--- src/rtl/minisys_pkg.sv ---
// Shared definitions for the Minisys-1A multicycle CPU: PC-write codes,
// instruction-fetch FSM encodings and default reset/exception addresses.
package minisys_pkg;

  // Wpc codes driven by the controller
  localparam logic [1:0] WPC_HOLD   = 2'b00;
  localparam logic [1:0] WPC_INC    = 2'b01;
  localparam logic [1:0] WPC_JUMP   = 2'b10;
  localparam logic [1:0] WPC_BRANCH = 2'b11;

  // Instruction-fetch FSM
  typedef enum logic [1:0] {
    F_IDLE  = 2'b00,  // fetch buffer empty, request goes out next cycle
    F_WAIT  = 2'b01,  // request outstanding on the imem port
    F_VALID = 2'b10   // fetch buffer holds the word for the current pc
  } fetch_state_t;

  localparam logic [31:0] RESET_PC_DEFAULT   = 32'h0000_0000;
  localparam logic [31:0] EXC_VECTOR_DEFAULT = 32'h0000_F000;

endpackage

--- src/rtl/ifetch_next_pc.sv ---
// Next-PC selection for the fetch unit: exception, eret, stall and the
// controller's Wpc code, in that order of priority.
module ifetch_next_pc
  import minisys_pkg::*;
#(
  parameter logic [31:0] EXC_VECTOR = EXC_VECTOR_DEFAULT
) (
  input  logic [31:0] pc,
  input  logic [25:0] instr_index,  // low 26 bits of IR (jump index / branch imm)
  input  logic [1:0]  wpc,
  input  logic        jrn,
  input  logic [31:0] reg_rs,
  input  logic        exc_req,
  input  logic        eret_req,
  input  logic [31:0] epc,
  input  logic        ir_stall,
  output logic [31:0] next_pc
);

  logic [31:0] branch_off;

  // Sign-extended word offset; pc already points past the branch.
  assign branch_off = {{14{instr_index[15]}}, instr_index[15:0], 2'b00};

  // Priority mux for the PC value written at the next edge
  always_comb begin
    // NOTE: default assignment first so every path drives next_pc and no latch is inferred.
    next_pc = pc;
    if (exc_req) begin
      next_pc = EXC_VECTOR;
    end else if (eret_req) begin
      next_pc = epc & 32'hFFFF_FFFC;
    end else if (!ir_stall) begin
      unique case (wpc)
        WPC_INC:    next_pc = pc + 32'd4;
        WPC_JUMP:   next_pc = jrn ? (reg_rs & 32'hFFFF_FFFC)
                                  : {pc[31:28], instr_index, 2'b00};
        WPC_BRANCH: next_pc = pc + branch_off;
        default:    next_pc = pc;
      endcase
    end
  end

endmodule

--- src/rtl/multicycle_ifetch.sv ---
// Instruction-fetch / PC unit of the Minisys-1A multicycle CPU. Owns PC, IR
// and the link address, and fetches from instruction memory over req/ready.
module multicycle_ifetch
  import minisys_pkg::*;
#(
  parameter logic [31:0] RESET_PC   = RESET_PC_DEFAULT,
  parameter logic [31:0] EXC_VECTOR = EXC_VECTOR_DEFAULT
) (
  input  logic        clock,
  input  logic        reset,
  input  logic [1:0]  Wpc,
  input  logic        Wir,
  input  logic        Jrn,
  input  logic [31:0] reg_rs,
  input  logic        exc_req,
  input  logic        eret_req,
  input  logic [31:0] epc,
  output logic        imem_req,
  output logic [31:0] imem_addr,
  input  logic        imem_ready,
  input  logic [31:0] imem_rdata,
  output logic [31:0] Instruction,
  output logic [31:0] pc,
  output logic [31:0] link_addr,
  output logic        ir_stall
);

  fetch_state_t state, state_nxt;
  logic         stale;      // pc moved while the request was in flight
  logic [31:0]  req_addr;   // address of the outstanding request
  logic [31:0]  fetch_buf;
  logic [31:0]  next_pc;
  logic [31:0]  ir_word;
  logic         ir_ready;
  logic         pc_change;

  // A word for the current pc is usable now: buffered, or arriving fresh.
  assign ir_ready  = (state == F_VALID) ||
                     ((state == F_WAIT) && imem_ready && !stale);
  assign ir_word   = (state == F_VALID) ? fetch_buf : imem_rdata;
  assign ir_stall  = Wir && !ir_ready;
  assign pc_change = (next_pc != pc);

  ifetch_next_pc #(.EXC_VECTOR(EXC_VECTOR)) u_next_pc (
    .pc          (pc),
    .instr_index (Instruction[25:0]),
    .wpc         (Wpc),
    .jrn         (Jrn),
    .reg_rs      (reg_rs),
    .exc_req     (exc_req),
    .eret_req    (eret_req),
    .epc         (epc),
    .ir_stall    (ir_stall),
    .next_pc     (next_pc)
  );

  // Fetch FSM state register
  always_ff @(posedge clock or posedge reset) begin
    // NOTE: sequential state is assigned with <= so all registers update from pre-edge values.
    if (reset) state <= F_IDLE;
    else       state <= state_nxt;
  end

  // Fetch FSM transitions; a moved pc invalidates any word for the old one
  always_comb begin
    state_nxt = state;
    unique case (state)
      F_IDLE:  state_nxt = F_WAIT;
      F_WAIT:  if (imem_ready) state_nxt = (stale || pc_change) ? F_IDLE : F_VALID;
      F_VALID: if (pc_change)  state_nxt = F_IDLE;
      default: state_nxt = F_IDLE;
    endcase
  end

  // Fetch FSM outputs; the address comes from a register so it is stable during F_WAIT
  always_comb begin
    imem_req  = (state == F_WAIT);
    imem_addr = req_addr;
  end

  // Request address and stale tracking
  always_ff @(posedge clock or posedge reset) begin
    if (reset) begin
      req_addr <= RESET_PC;
      stale    <= 1'b0;
    end else begin
      if (state == F_IDLE) req_addr <= next_pc;
      if (state == F_WAIT) begin
        if (imem_ready)     stale <= 1'b0;
        else if (pc_change) stale <= 1'b1;
      end
    end
  end

  // Fetch buffer capture
  always_ff @(posedge clock) begin
    // NOTE: pure datapath storage, left unreset; F_VALID alone says when it is meaningful.
    if ((state == F_WAIT) && imem_ready) fetch_buf <= imem_rdata;
  end

  // Architectural PC, IR and link address
  always_ff @(posedge clock or posedge reset) begin
    if (reset) begin
      pc          <= RESET_PC;
      Instruction <= 32'h0;
      link_addr   <= RESET_PC;
    end else begin
      pc <= next_pc;
      if (Wir && ir_ready) begin
        Instruction <= ir_word;
        link_addr   <= pc + 32'd4;
      end
    end
  end

endmodule

--- config.mk ---
export PLATFORM = ihp-sg13g2
export DESIGN_NAME = multicycle_ifetch
export DESIGN_NICKNAME = d
export VERILOG_FILES = /design/src/rtl/minisys_pkg.sv /design/src/rtl/ifetch_next_pc.sv /design/src/rtl/multicycle_ifetch.sv
export SDC_FILE = /design/constraint.sdc
export NUM_CORES = 1
export LEC_CHECK = 0
export BUFFER_PORTS_ARGS = -buffer_cell sg13g2_buf_2
export CAP_MARGIN = 30
export CORE_MARGIN = 35
export CORE_UTILIZATION = 54
export CTS_BUF_LIST = sg13g2_buf_8
export DETAILED_ROUTE_END_ITERATION = 10
export GPL_ROUTABILITY_DRIVEN = 0
export PLACE_DENSITY = 0.86
export SLEW_MARGIN = 20
export SYNTH_ARGS = -nofsm -noshare
export SYNTH_HDL_FRONTEND = slang
export SYNTH_SLANG_ARGS = --single-unit
--- constraint.sdc ---
create_clock -name clock -period 2.9 [get_ports clock]
set_input_delay 0.435 -clock clock [delete_from_list [all_inputs] [get_ports clock]]
set_output_delay 0.435 -clock clock [all_outputs]
set_load 0.02 [all_outputs]
==> out/results.env, run 1 <==
MAPPEDNETLISTAREA_SQ_MM=0.02286
RSZ0062_AT_GRT='false'
CP-END-KIND='register'
EFFECTIVE_UTILIZATION_AT_FLOORPLAN_PCT=55.54
NETLIST-CELL-TYPE-COUNT=38
PATH_MAX_FANOUT=7
VIOLATIONS='max-fanout violations'
VIAS=13670
POST-LAYOUT-TOTAL-POWER_mW=7.599
CTS-BUFFERS-INSERTED=49
DIEWIDTH_UM=275.8
SYNTH.MUX.AREA_FRACTION_PCT=14.22
ANTENNA-DIODE-COUNT=0
MIN_PATH_CELLS=2
FILLERINSTANCES=2132
DETAIL_ROUTE.WIRELENGTH_MM=71.78
NUM_IO_PINS=235
NUM-NETS-FINAL=1965
WORSTREG2REGSTART='pc[2]'
DETAILED_PLACEMENT_HPWL_MM=59.79
PLACE_WS_NS=0.1672
FIRST_PASS_ITERS=5
SYNTH_SEQ_CELLS=163
GRT-OVFL-TOTAL=0
FINAL.PERIOD_UTILIZATION_PCT=95.89
CTS_TREE='built'
DRIVE_ABOVE_1_SHARE_PCT=16.93
ANTENNA_VIOLATING_NETS_LEFT=0
CRIT_REQUIRED_NS=3.08
DRT_FIRST_ITER_VIOLATIONS=1530
TIMING.FINAL.WS_SETUP_NS=0.1193
CLKTRANSATPATHREGS_NS=0.03
COMPOUND_GATE_PORTION_OF_THE_SYNTHESIZED_AREA_PCT=14.12
WORSTREGTOREGCELLS=12
ROUTE.DETAILED.WL_PER_INST_UM=38.57
MAX_SLEW.WORST_PIN.SLEW_NS=0.5298
LARGEST_FAMILY_OF_LOGIC_CELLS_BY_SYNTHESIZED_AREA='simple AND/OR/NAND/NOR gates'
FINAL-SETUP-VIOL-COUNT=0
POWER_DENSITY_mW_PER_MM2=293.4
CLK-INSERTION-DELAY-LATE_NS=0.31
OUTCOME='complete, but fails checks'
WORSTSETUPPATHTYPE='reg -> reg'
CTS.SINK_COUNT=163
H-TREE-DEPTH=5
NUMBER_OF_DESIGN_RULE_VIOLATIONS_LEFT_AFTER_DETAIL_ROUTING=0
HOLDCRITPATHCLASS='reg -> reg'
CLOCKROOTBUFFER='sg13g2_buf_8'
GRT_MAX_DEGREE=17
VDD_DROP_MAX_mV=3.852
GRT_UTIL_ALL_LAYERS_PCT=11.94
MAXCAPVIOLATIONS=0
POSTCTSHOLDBUFS=0
FINAL-MAX-SLEW-VIOLATION-COUNT=0
NUMPORTBUFFERS=230
WORSTHOLDSTART='link_addr[24]'
POWER.LEAKAGE_nW=1110
FINALSETUPTNS_NS=0
MAX_FANOUT_VIOLATION_COUNT=1
HOLD_VIOLATIONS=0
GRT_ANTENNA_BEFORE_REPAIR=0
PLACEMENTROWS=53
CORE_AREA_SQ_MM=0.04116
TAP-CELL-COUNT=0
TIMING.HOLD.WORST_ENDPOINT='link_addr[24]'
WORST-ENDPOINT-ARRIVAL_NS=2.96
RELATIVE_MAX_TRANSITION_MARGIN_PCT=78.87
NUMBER_OF_GLOBAL_ROUTE_VIAS_BEFORE_REPAIR=12920
HIGHEST_ACHIEVABLE_CLOCK_RATE_GHz=0.3596
YOSYSWARNINGCOUNT=1
FIN_CRIT_NS=2.781
GRT_PASS1_WL_MM=102.6
WORST_CLOCK_SKEW_NS=0.01426
CTSLONGESTPATHBUFFERS=3
DIE-AREA_SQ_MM=0.07604
AVG_VIAS_PER_CELL=7.344
SETUP_SLACK_REG_TO_REG_NS=0.12
SYNTH_SEQUENTIAL_AREA_RATIO_PCT=34.93
SYNTH_SIMPLE_GATE_AREA_SHARE_PCT=22.98
SYNTHESIS.AREA_PER_INSTANCE_SQ_UM=14.82
WORST_R2R_ENDPOINT='stale'
GATE_COUNT_AFTER_TECHNOLOGY_MAPPING=1543
FLOORPLAN.DIE.HEIGHT_UM=275.8
WORST_SETUP_PATH_START_KIND='register'
LAYOUT_OVERHEAD_ON_THE_SYNTHESIZED_AREA_PCT=13.29
SYNTHXORXNORAREAFRAC_PCT=3.937
==> area by class of cell <==
cell class	instances	area, sq um	share of cell area (%)
multi-input combinational	1131	12640	48.79
sequential	163	7985	30.83
tie	32	232.2	0.8967
inverter	54	301.2	1.163
clock buffer	49	1156	4.463
timing repair buffer	429	3571	13.79
clock inverter	3	16.33	0.06305
==> kinds of logic (layout without fill, tap and decap cells) <==
kind of cell,count (synthesis),count (layout)
buffers and inverters,248,535
flip-flops,163,163
multiplexers,179,179
other,1,32
AO/OA/AOI/OAI,314,314
XOR/XNOR,62,62
AND/OR/NAND/NOR,576,576
==> worst max path at each step <==
stage | startpoint | endpoint | depth (start not counted) | slack, ns
after floorplan | reset | Instruction[0] | 1 | 0.02
after global placement | imem_ready | state[1] | 16 | 0.27
after detailed placement | imem_ready | state[1] | 16 | 0.17
after CTS | state[1] | stale | 15 | 0.17
after global routing | Instruction[1] | state[1] | 12 | 0.03
final | pc[2] | stale | 12 | 0.12
==> state kept, by name, indices dropped and copies added (netlist names) <==
register     cells
pc              32
state            2
link_addr       32
imem_addr       32
stale            1
Instruction     32
fetch_buf       32
==> timing repair <==
item	4_1_cts	5_1_grt
gates resized for setup	0	1
endpoints found under the hold margin	0	0
endpoints found under the setup margin	0	2
setup buffers	0	0
==> metrics by stage <==
| step | util (%) | hold slack [ns] | instances | cell area, sq um |
|---|---|---|---|---|
| 3_3_place_gp | 60.06 | 0.2729 | 1809 | 24720 |
| 2_1_floorplan | - | 0.2769 | 1574 | 23080 |
| 4_1_cts | 62.91 | 0.2819 | 1861 | 25890 |
| 3_5_place_dp | 60.06 | 0.2749 | 1809 | 24720 |
| 5_1_grt | 62.93 | 0.2845 | 1861 | 25900 |
| 6_report | 62.93 | 0.2787 | 1861 | 25900 |
==> report_power, final <==
group | internal [mW] | switching [mW]
Clock | 1.24 | 0.702
Combinational | 0.774 | 1.15
Sequential | 3.50 | 0.228
==> metal layers <==
layer | wire [um] | part of all wire [%] | global-route usage [%] | vias up
Metal1 | - | - | - | 6145
Metal2 | 30490 | 42 | 27.38 | 6224
Metal3 | 31770 | 44 | 19.34 | 1189
Metal4 | 8629 | 12 | 1.795 | 109
Metal5 | 896 | 1.2 | 0.1751 | -
==> critical path, cell delays in order, from the launching register on <==
cell,delay [ns]
sg13g2_dfrbpq_1,0.24
sg13g2_and3_1,0.12
sg13g2_o21ai_1,0.15
sg13g2_a221oi_1,0.19
sg13g2_a221oi_1,0.47
sg13g2_buf_1,0.25
sg13g2_a221oi_1,0.12
sg13g2_o21ai_1,0.11
sg13g2_mux2_1,0.23
sg13g2_or4_1,0.20
sg13g2_nor4_1,0.21
sg13g2_and4_1,0.26
sg13g2_a21oi_1,0.10
==> Yosys cell counts <==
cell type	count	share of area (%)
sg13g2_nor2b_1	30	1.2
sg13g2_and2_1	27	1.1
sg13g2_a21o_1	23	1.3
sg13g2_buf_4	24	1.5
sg13g2_nor3_1	50	2.0
sg13g2_inv_4	1	0.048
sg13g2_nor2_2	3	0.14
sg13g2_buf_8	13	1.3
sg13g2_xor2_1	13	0.83
sg13g2_a22oi_1	35	1.7
sg13g2_and3_1	15	0.83
sg13g2_nor4_1	36	1.7
sg13g2_nor3_2	1	0.071
sg13g2_mux2_2	1	0.087
sg13g2_dfrbpq_1	163	35
sg13g2_a221oi_1	43	2.7
sg13g2_nand3_1	50	2.0
sg13g2_or3_1	14	0.78
sg13g2_or4_1	9	0.57
sg13g2_mux2_1	178	14
sg13g2_buf_16	1	0.20
sg13g2_buf_2	56	2.2
sg13g2_tiehi	1	0.032
sg13g2_buf_1	100	3.2
sg13g2_nand4_1	36	1.7
sg13g2_inv_2	1	0.032
sg13g2_nand2_1	115	3.7
sg13g2_inv_1	52	1.2
sg13g2_nand3b_1	11	0.61
sg13g2_nor2_1	113	3.6
sg13g2_nand2b_1	29	1.2
sg13g2_xnor2_1	49	3.1
sg13g2_a21oi_1	75	3.0
sg13g2_or2_1	24	0.95
sg13g2_o21ai_1	138	5.5
sg13g2_nand2_2	1	0.048
sg13g2_nor4_2	5	0.48
sg13g2_and4_1	7	0.44
==> cells in the final DEF (no fill, tap or decap) <==
| cell type | synthesis | layout |
|---|---|---|
| sg13g2_a21o_1 | 23 | 23 |
| sg13g2_a21oi_1 | 75 | 75 |
| sg13g2_a221oi_1 | 43 | 43 |
| sg13g2_a22oi_1 | 35 | 35 |
| sg13g2_and2_1 | 27 | 27 |
| sg13g2_and3_1 | 15 | 15 |
| sg13g2_and4_1 | 7 | 7 |
| sg13g2_buf_1 | 100 | 177 |
| sg13g2_buf_2 | 56 | 252 |
| sg13g2_buf_8 | 13 | 49 |
| sg13g2_dfrbpq_1 | 163 | 163 |
| sg13g2_inv_1 | 52 | 55 |
| sg13g2_inv_2 | 1 | 1 |
| sg13g2_inv_4 | 1 | 1 |
| sg13g2_mux2_1 | 178 | 178 |
| sg13g2_mux2_2 | 1 | 1 |
| sg13g2_nand2_1 | 115 | 115 |
| sg13g2_nand2_2 | 1 | 1 |
| sg13g2_nand2b_1 | 29 | 28 |
| sg13g2_nand2b_2 | 0 | 1 |
| sg13g2_nand3_1 | 50 | 50 |
| sg13g2_nand3b_1 | 11 | 11 |
| sg13g2_nand4_1 | 36 | 36 |
| sg13g2_nor2_1 | 113 | 113 |
| sg13g2_nor2_2 | 3 | 3 |
| sg13g2_nor2b_1 | 30 | 30 |
| sg13g2_nor3_1 | 50 | 50 |
| sg13g2_nor3_2 | 1 | 1 |
| sg13g2_nor4_1 | 36 | 36 |
| sg13g2_nor4_2 | 5 | 5 |
| sg13g2_o21ai_1 | 138 | 138 |
| sg13g2_or2_1 | 24 | 24 |
| sg13g2_or3_1 | 14 | 14 |
| sg13g2_or4_1 | 9 | 9 |
| sg13g2_tiehi | 1 | 32 |
| sg13g2_xnor2_1 | 49 | 49 |
| sg13g2_xor2_1 | 13 | 13 |
(Power assumes the default switching activity.)
==> run 2, diff against run 1 <==
--- a/config.mk
+++ b/config.mk
@@ -12,6 +12,7 @@
 export CTS_BUF_LIST = sg13g2_buf_8
 export DETAILED_ROUTE_END_ITERATION = 10
 export GPL_ROUTABILITY_DRIVEN = 0
+export MAX_ROUTING_LAYER = Metal4
 export PLACE_DENSITY = 0.86
 export SLEW_MARGIN = 20
 export SYNTH_ARGS = -nofsm -noshare
==> run 2 against run 1 <==
Net effect:
- the flow still finishes with violations (max-fanout violations)
- non-clock buffer count did not move
- clock power about the same
- combinational power is essentially flat
- routed wire length grew 0.62%
- die area stayed put
- first-iteration DRC count is 4.4% higher
- register-to-register slack lost 0.03 ns
- critical path depth stayed put
- largest cell class unchanged
- via count up 0.54%
- cell area did not move
==> out/results.env, run 2 (synthesis results as in run 1) <==
NUMBER_OF_DESIGN_RULE_VIOLATIONS_LEFT_AFTER_DETAIL_ROUTING=0  # unchanged
FINAL_COMMON_CELL='sg13g2_buf_2'
CTS.SINK_COUNT=163  # unchanged
HOLD_VIOLATIONS=0  # unchanged
DIEWIDTH_UM=275.8  # unchanged
CTS_SETUP_BUFFERS=0  # unchanged
WORST_SETUP_PATH_START_KIND='register'
CTS_TREE='built'
MOSTFREQUENTLAYOUTCELLS='sg13g2_buf_2 (252), sg13g2_mux2_1 (178), sg13g2_buf_1 (177)'
CTSLONGESTPATHBUFFERS=3  # unchanged
HOLDCRITPATHCLASS='reg -> reg'
POWER.LEAKAGE_nW=1110  # unchanged
CRIT_REQUIRED_NS=3.08  # about the same
VIOLATIONS='max-fanout violations'
VIAS=13740  # +0.54%
GRT_MAX_DEGREE=17  # unchanged
LAYOUT_OVERHEAD_ON_THE_SYNTHESIZED_AREA_PCT=13.29  # unchanged
AVG_VIAS_PER_CELL=7.384  # +0.54%
DRT_FIRST_ITER_VIOLATIONS=1598  # +4.4%
TIMING.CRITICAL_PATH.MODE_CELL='sg13g2_a221oi_1'
TIMING.FINAL.WS_SETUP_NS=0.08619  # -0.03312 ns
CLK-INSERTION-DELAY-LATE_NS=0.32  # about the same
FINALSETUPTNS_NS=0  # unchanged
DRIVE_ABOVE_1_SHARE_PCT=16.93  # unchanged
ANTENNA-DIODE-COUNT=0  # unchanged
CRITICAL_PATH.SLOWEST_CELL='sg13g2_a221oi_1'
GRT_ANTENNA_BEFORE_REPAIR=0  # unchanged
DIE-AREA_SQ_MM=0.07604  # unchanged
SLOWEST_DELAY_NS=0.46  # about the same
PLACE_WS_NS=0.1672  # unchanged
CTS-BUFFERS-INSERTED=49  # unchanged
CORE_AREA_SQ_MM=0.04116  # unchanged
FINAL-SETUP-VIOL-COUNT=0  # unchanged
FINAL-MAX-SLEW-VIOLATION-COUNT=0  # unchanged
NUM_IO_PINS=235  # unchanged
ANTENNA_VIOLATING_NETS_LEFT=0  # unchanged
FLOORPLAN.DIE.HEIGHT_UM=275.8  # unchanged
MAXCAPVIOLATIONS=0  # unchanged
CP-END-KIND='register'
WORST-ENDPOINT-ARRIVAL_NS=3.00  # +0.04 ns
MAX_FANOUT_VIOLATION_COUNT=1  # unchanged
EFFECTIVE_UTILIZATION_AT_FLOORPLAN_PCT=55.54  # unchanged
TAP-CELL-COUNT=0  # unchanged
RSZ0062_AT_GRT='false'
MAX_SLEW.WORST_PIN.SLEW_NS=0.5367  # +0.006844 ns
WORST_CLOCK_SKEW_NS=0.01527  # +0.001014 ns
WORST_PATH_CELL_TRACE='and3_1 > o21ai_1 > a221oi_1 > a221oi_1 > buf_1 > a221oi_1 > o21ai_1 > mux2_1 > or4_1 > nor4_1 > and4_1 > a21oi_1'
NUMPORTBUFFERS=230  # unchanged
POWER_DENSITY_mW_PER_MM2=293.9  # +0.17%
NUMBER_OF_GLOBAL_ROUTE_VIAS_BEFORE_REPAIR=12950  # +0.22%
FINAL.PERIOD_UTILIZATION_PCT=97.03  # +1.1 points
WORSTSETUPPATHTYPE='reg -> reg'
CLOCKROOTBUFFER='sg13g2_buf_8'
DETAIL_ROUTE.WIRELENGTH_MM=72.23  # +0.62%
GRT_UTIL_ALL_LAYERS_PCT=16.47  # +4.5 points
GRT_PASS1_WL_MM=103.0  # +0.34%
VDD_DROP_MAX_mV=3.855  # about the same
CLKTRANSATPATHREGS_NS=0.03  # about the same
RELATIVE_MAX_TRANSITION_MARGIN_PCT=78.60  # -0.27 points
GRT-OVFL-TOTAL=0  # unchanged
POST-LAYOUT-TOTAL-POWER_mW=7.612  # +0.17%
WHS_NS=0.2793  # +0.0005860 ns
HIGHEST_ACHIEVABLE_CLOCK_RATE_GHz=0.3554  # -1.2%
DETAILED_PLACEMENT_HPWL_MM=59.79  # unchanged
NUM-NETS-FINAL=1965  # unchanged
H-TREE-DEPTH=5  # unchanged
FIRST_PASS_ITERS=7  # +2
PATH_MAX_FANOUT=7  # unchanged
ROUTE.DETAILED.WL_PER_INST_UM=38.81  # +0.62%
OUTCOME='complete, but fails checks'
FIN_CRIT_NS=2.814  # +0.03312 ns
PLACEMENTROWS=53  # unchanged
[run 2: power by group]
part	total, mW	switching [mW]	internal, mW
registers	3.73	0.228	3.50
clock network	1.95	0.707	1.24
logic	1.94	1.16	0.774
[run 2: final timing paths]
| kind | startpoint | endpoint | slack (ns) | depth (start not counted) |
|---|---|---|---|---|
| setup / recovery | pc[2] | stale | 0.09 | 12 |
| hold / removal | link_addr[24] | link_addr[24] | 0.28 | 2 |
| setup reg to reg | pc[2] | stale | 0.09 | 12 |
| hold reg to reg | link_addr[24] | link_addr[24] | 0.28 | 2 |
| max in group asynchronous | reset | Instruction[28] | 1.67 | 5 |
| min in group asynchronous | reset | pc[29] | 0.53 | 2 |
[run 2: repair_timing]
item | in CTS | in global routing
setup endpoints to repair | 0 | 2
resized for setup | 0 | 1
hold buffers | 0 | 0
[run 2: metal layers]
| metal | routed length, um | track usage (%) |
|---|---|---|
| Metal5 | 0 | - |
| Metal4 | 9022 | 1.540 |
| Metal3 | 32780 | 19.54 |
| Metal2 | 30420 | 27.57 |
[run 2: worst max-delay path: cells and delay by family (launching register included)]
kind | cells | cell delay [ns]
compound gates | 6 | 1.15
simple gates | 4 | 0.80
mux | 1 | 0.23
buf+inv | 1 | 0.25
flops | 1 | 0.25
[run 2: final cells by class]
class / instances / area [sq um]
tie cells: 32 / 232.2
multi-input cells: 1131 / 12640
fillers: 2132 / 15260
repair buffers: 429 / 3571
clock inverters: 3 / 16.33
inverters: 54 / 301.2
flip-flops and latches: 163 / 7985
clock buffers: 49 / 1156
[run 2: per-stage QoR]
step	utilization, %	instance area [sq um]	std cells
after CTS	62.91	25890	1861
after global routing	62.93	25900	1861
after detailed placement	60.06	24720	1809
final	62.93	25900	1861
after floorplan	-	23080	1574
after global placement	60.06	24720	1809
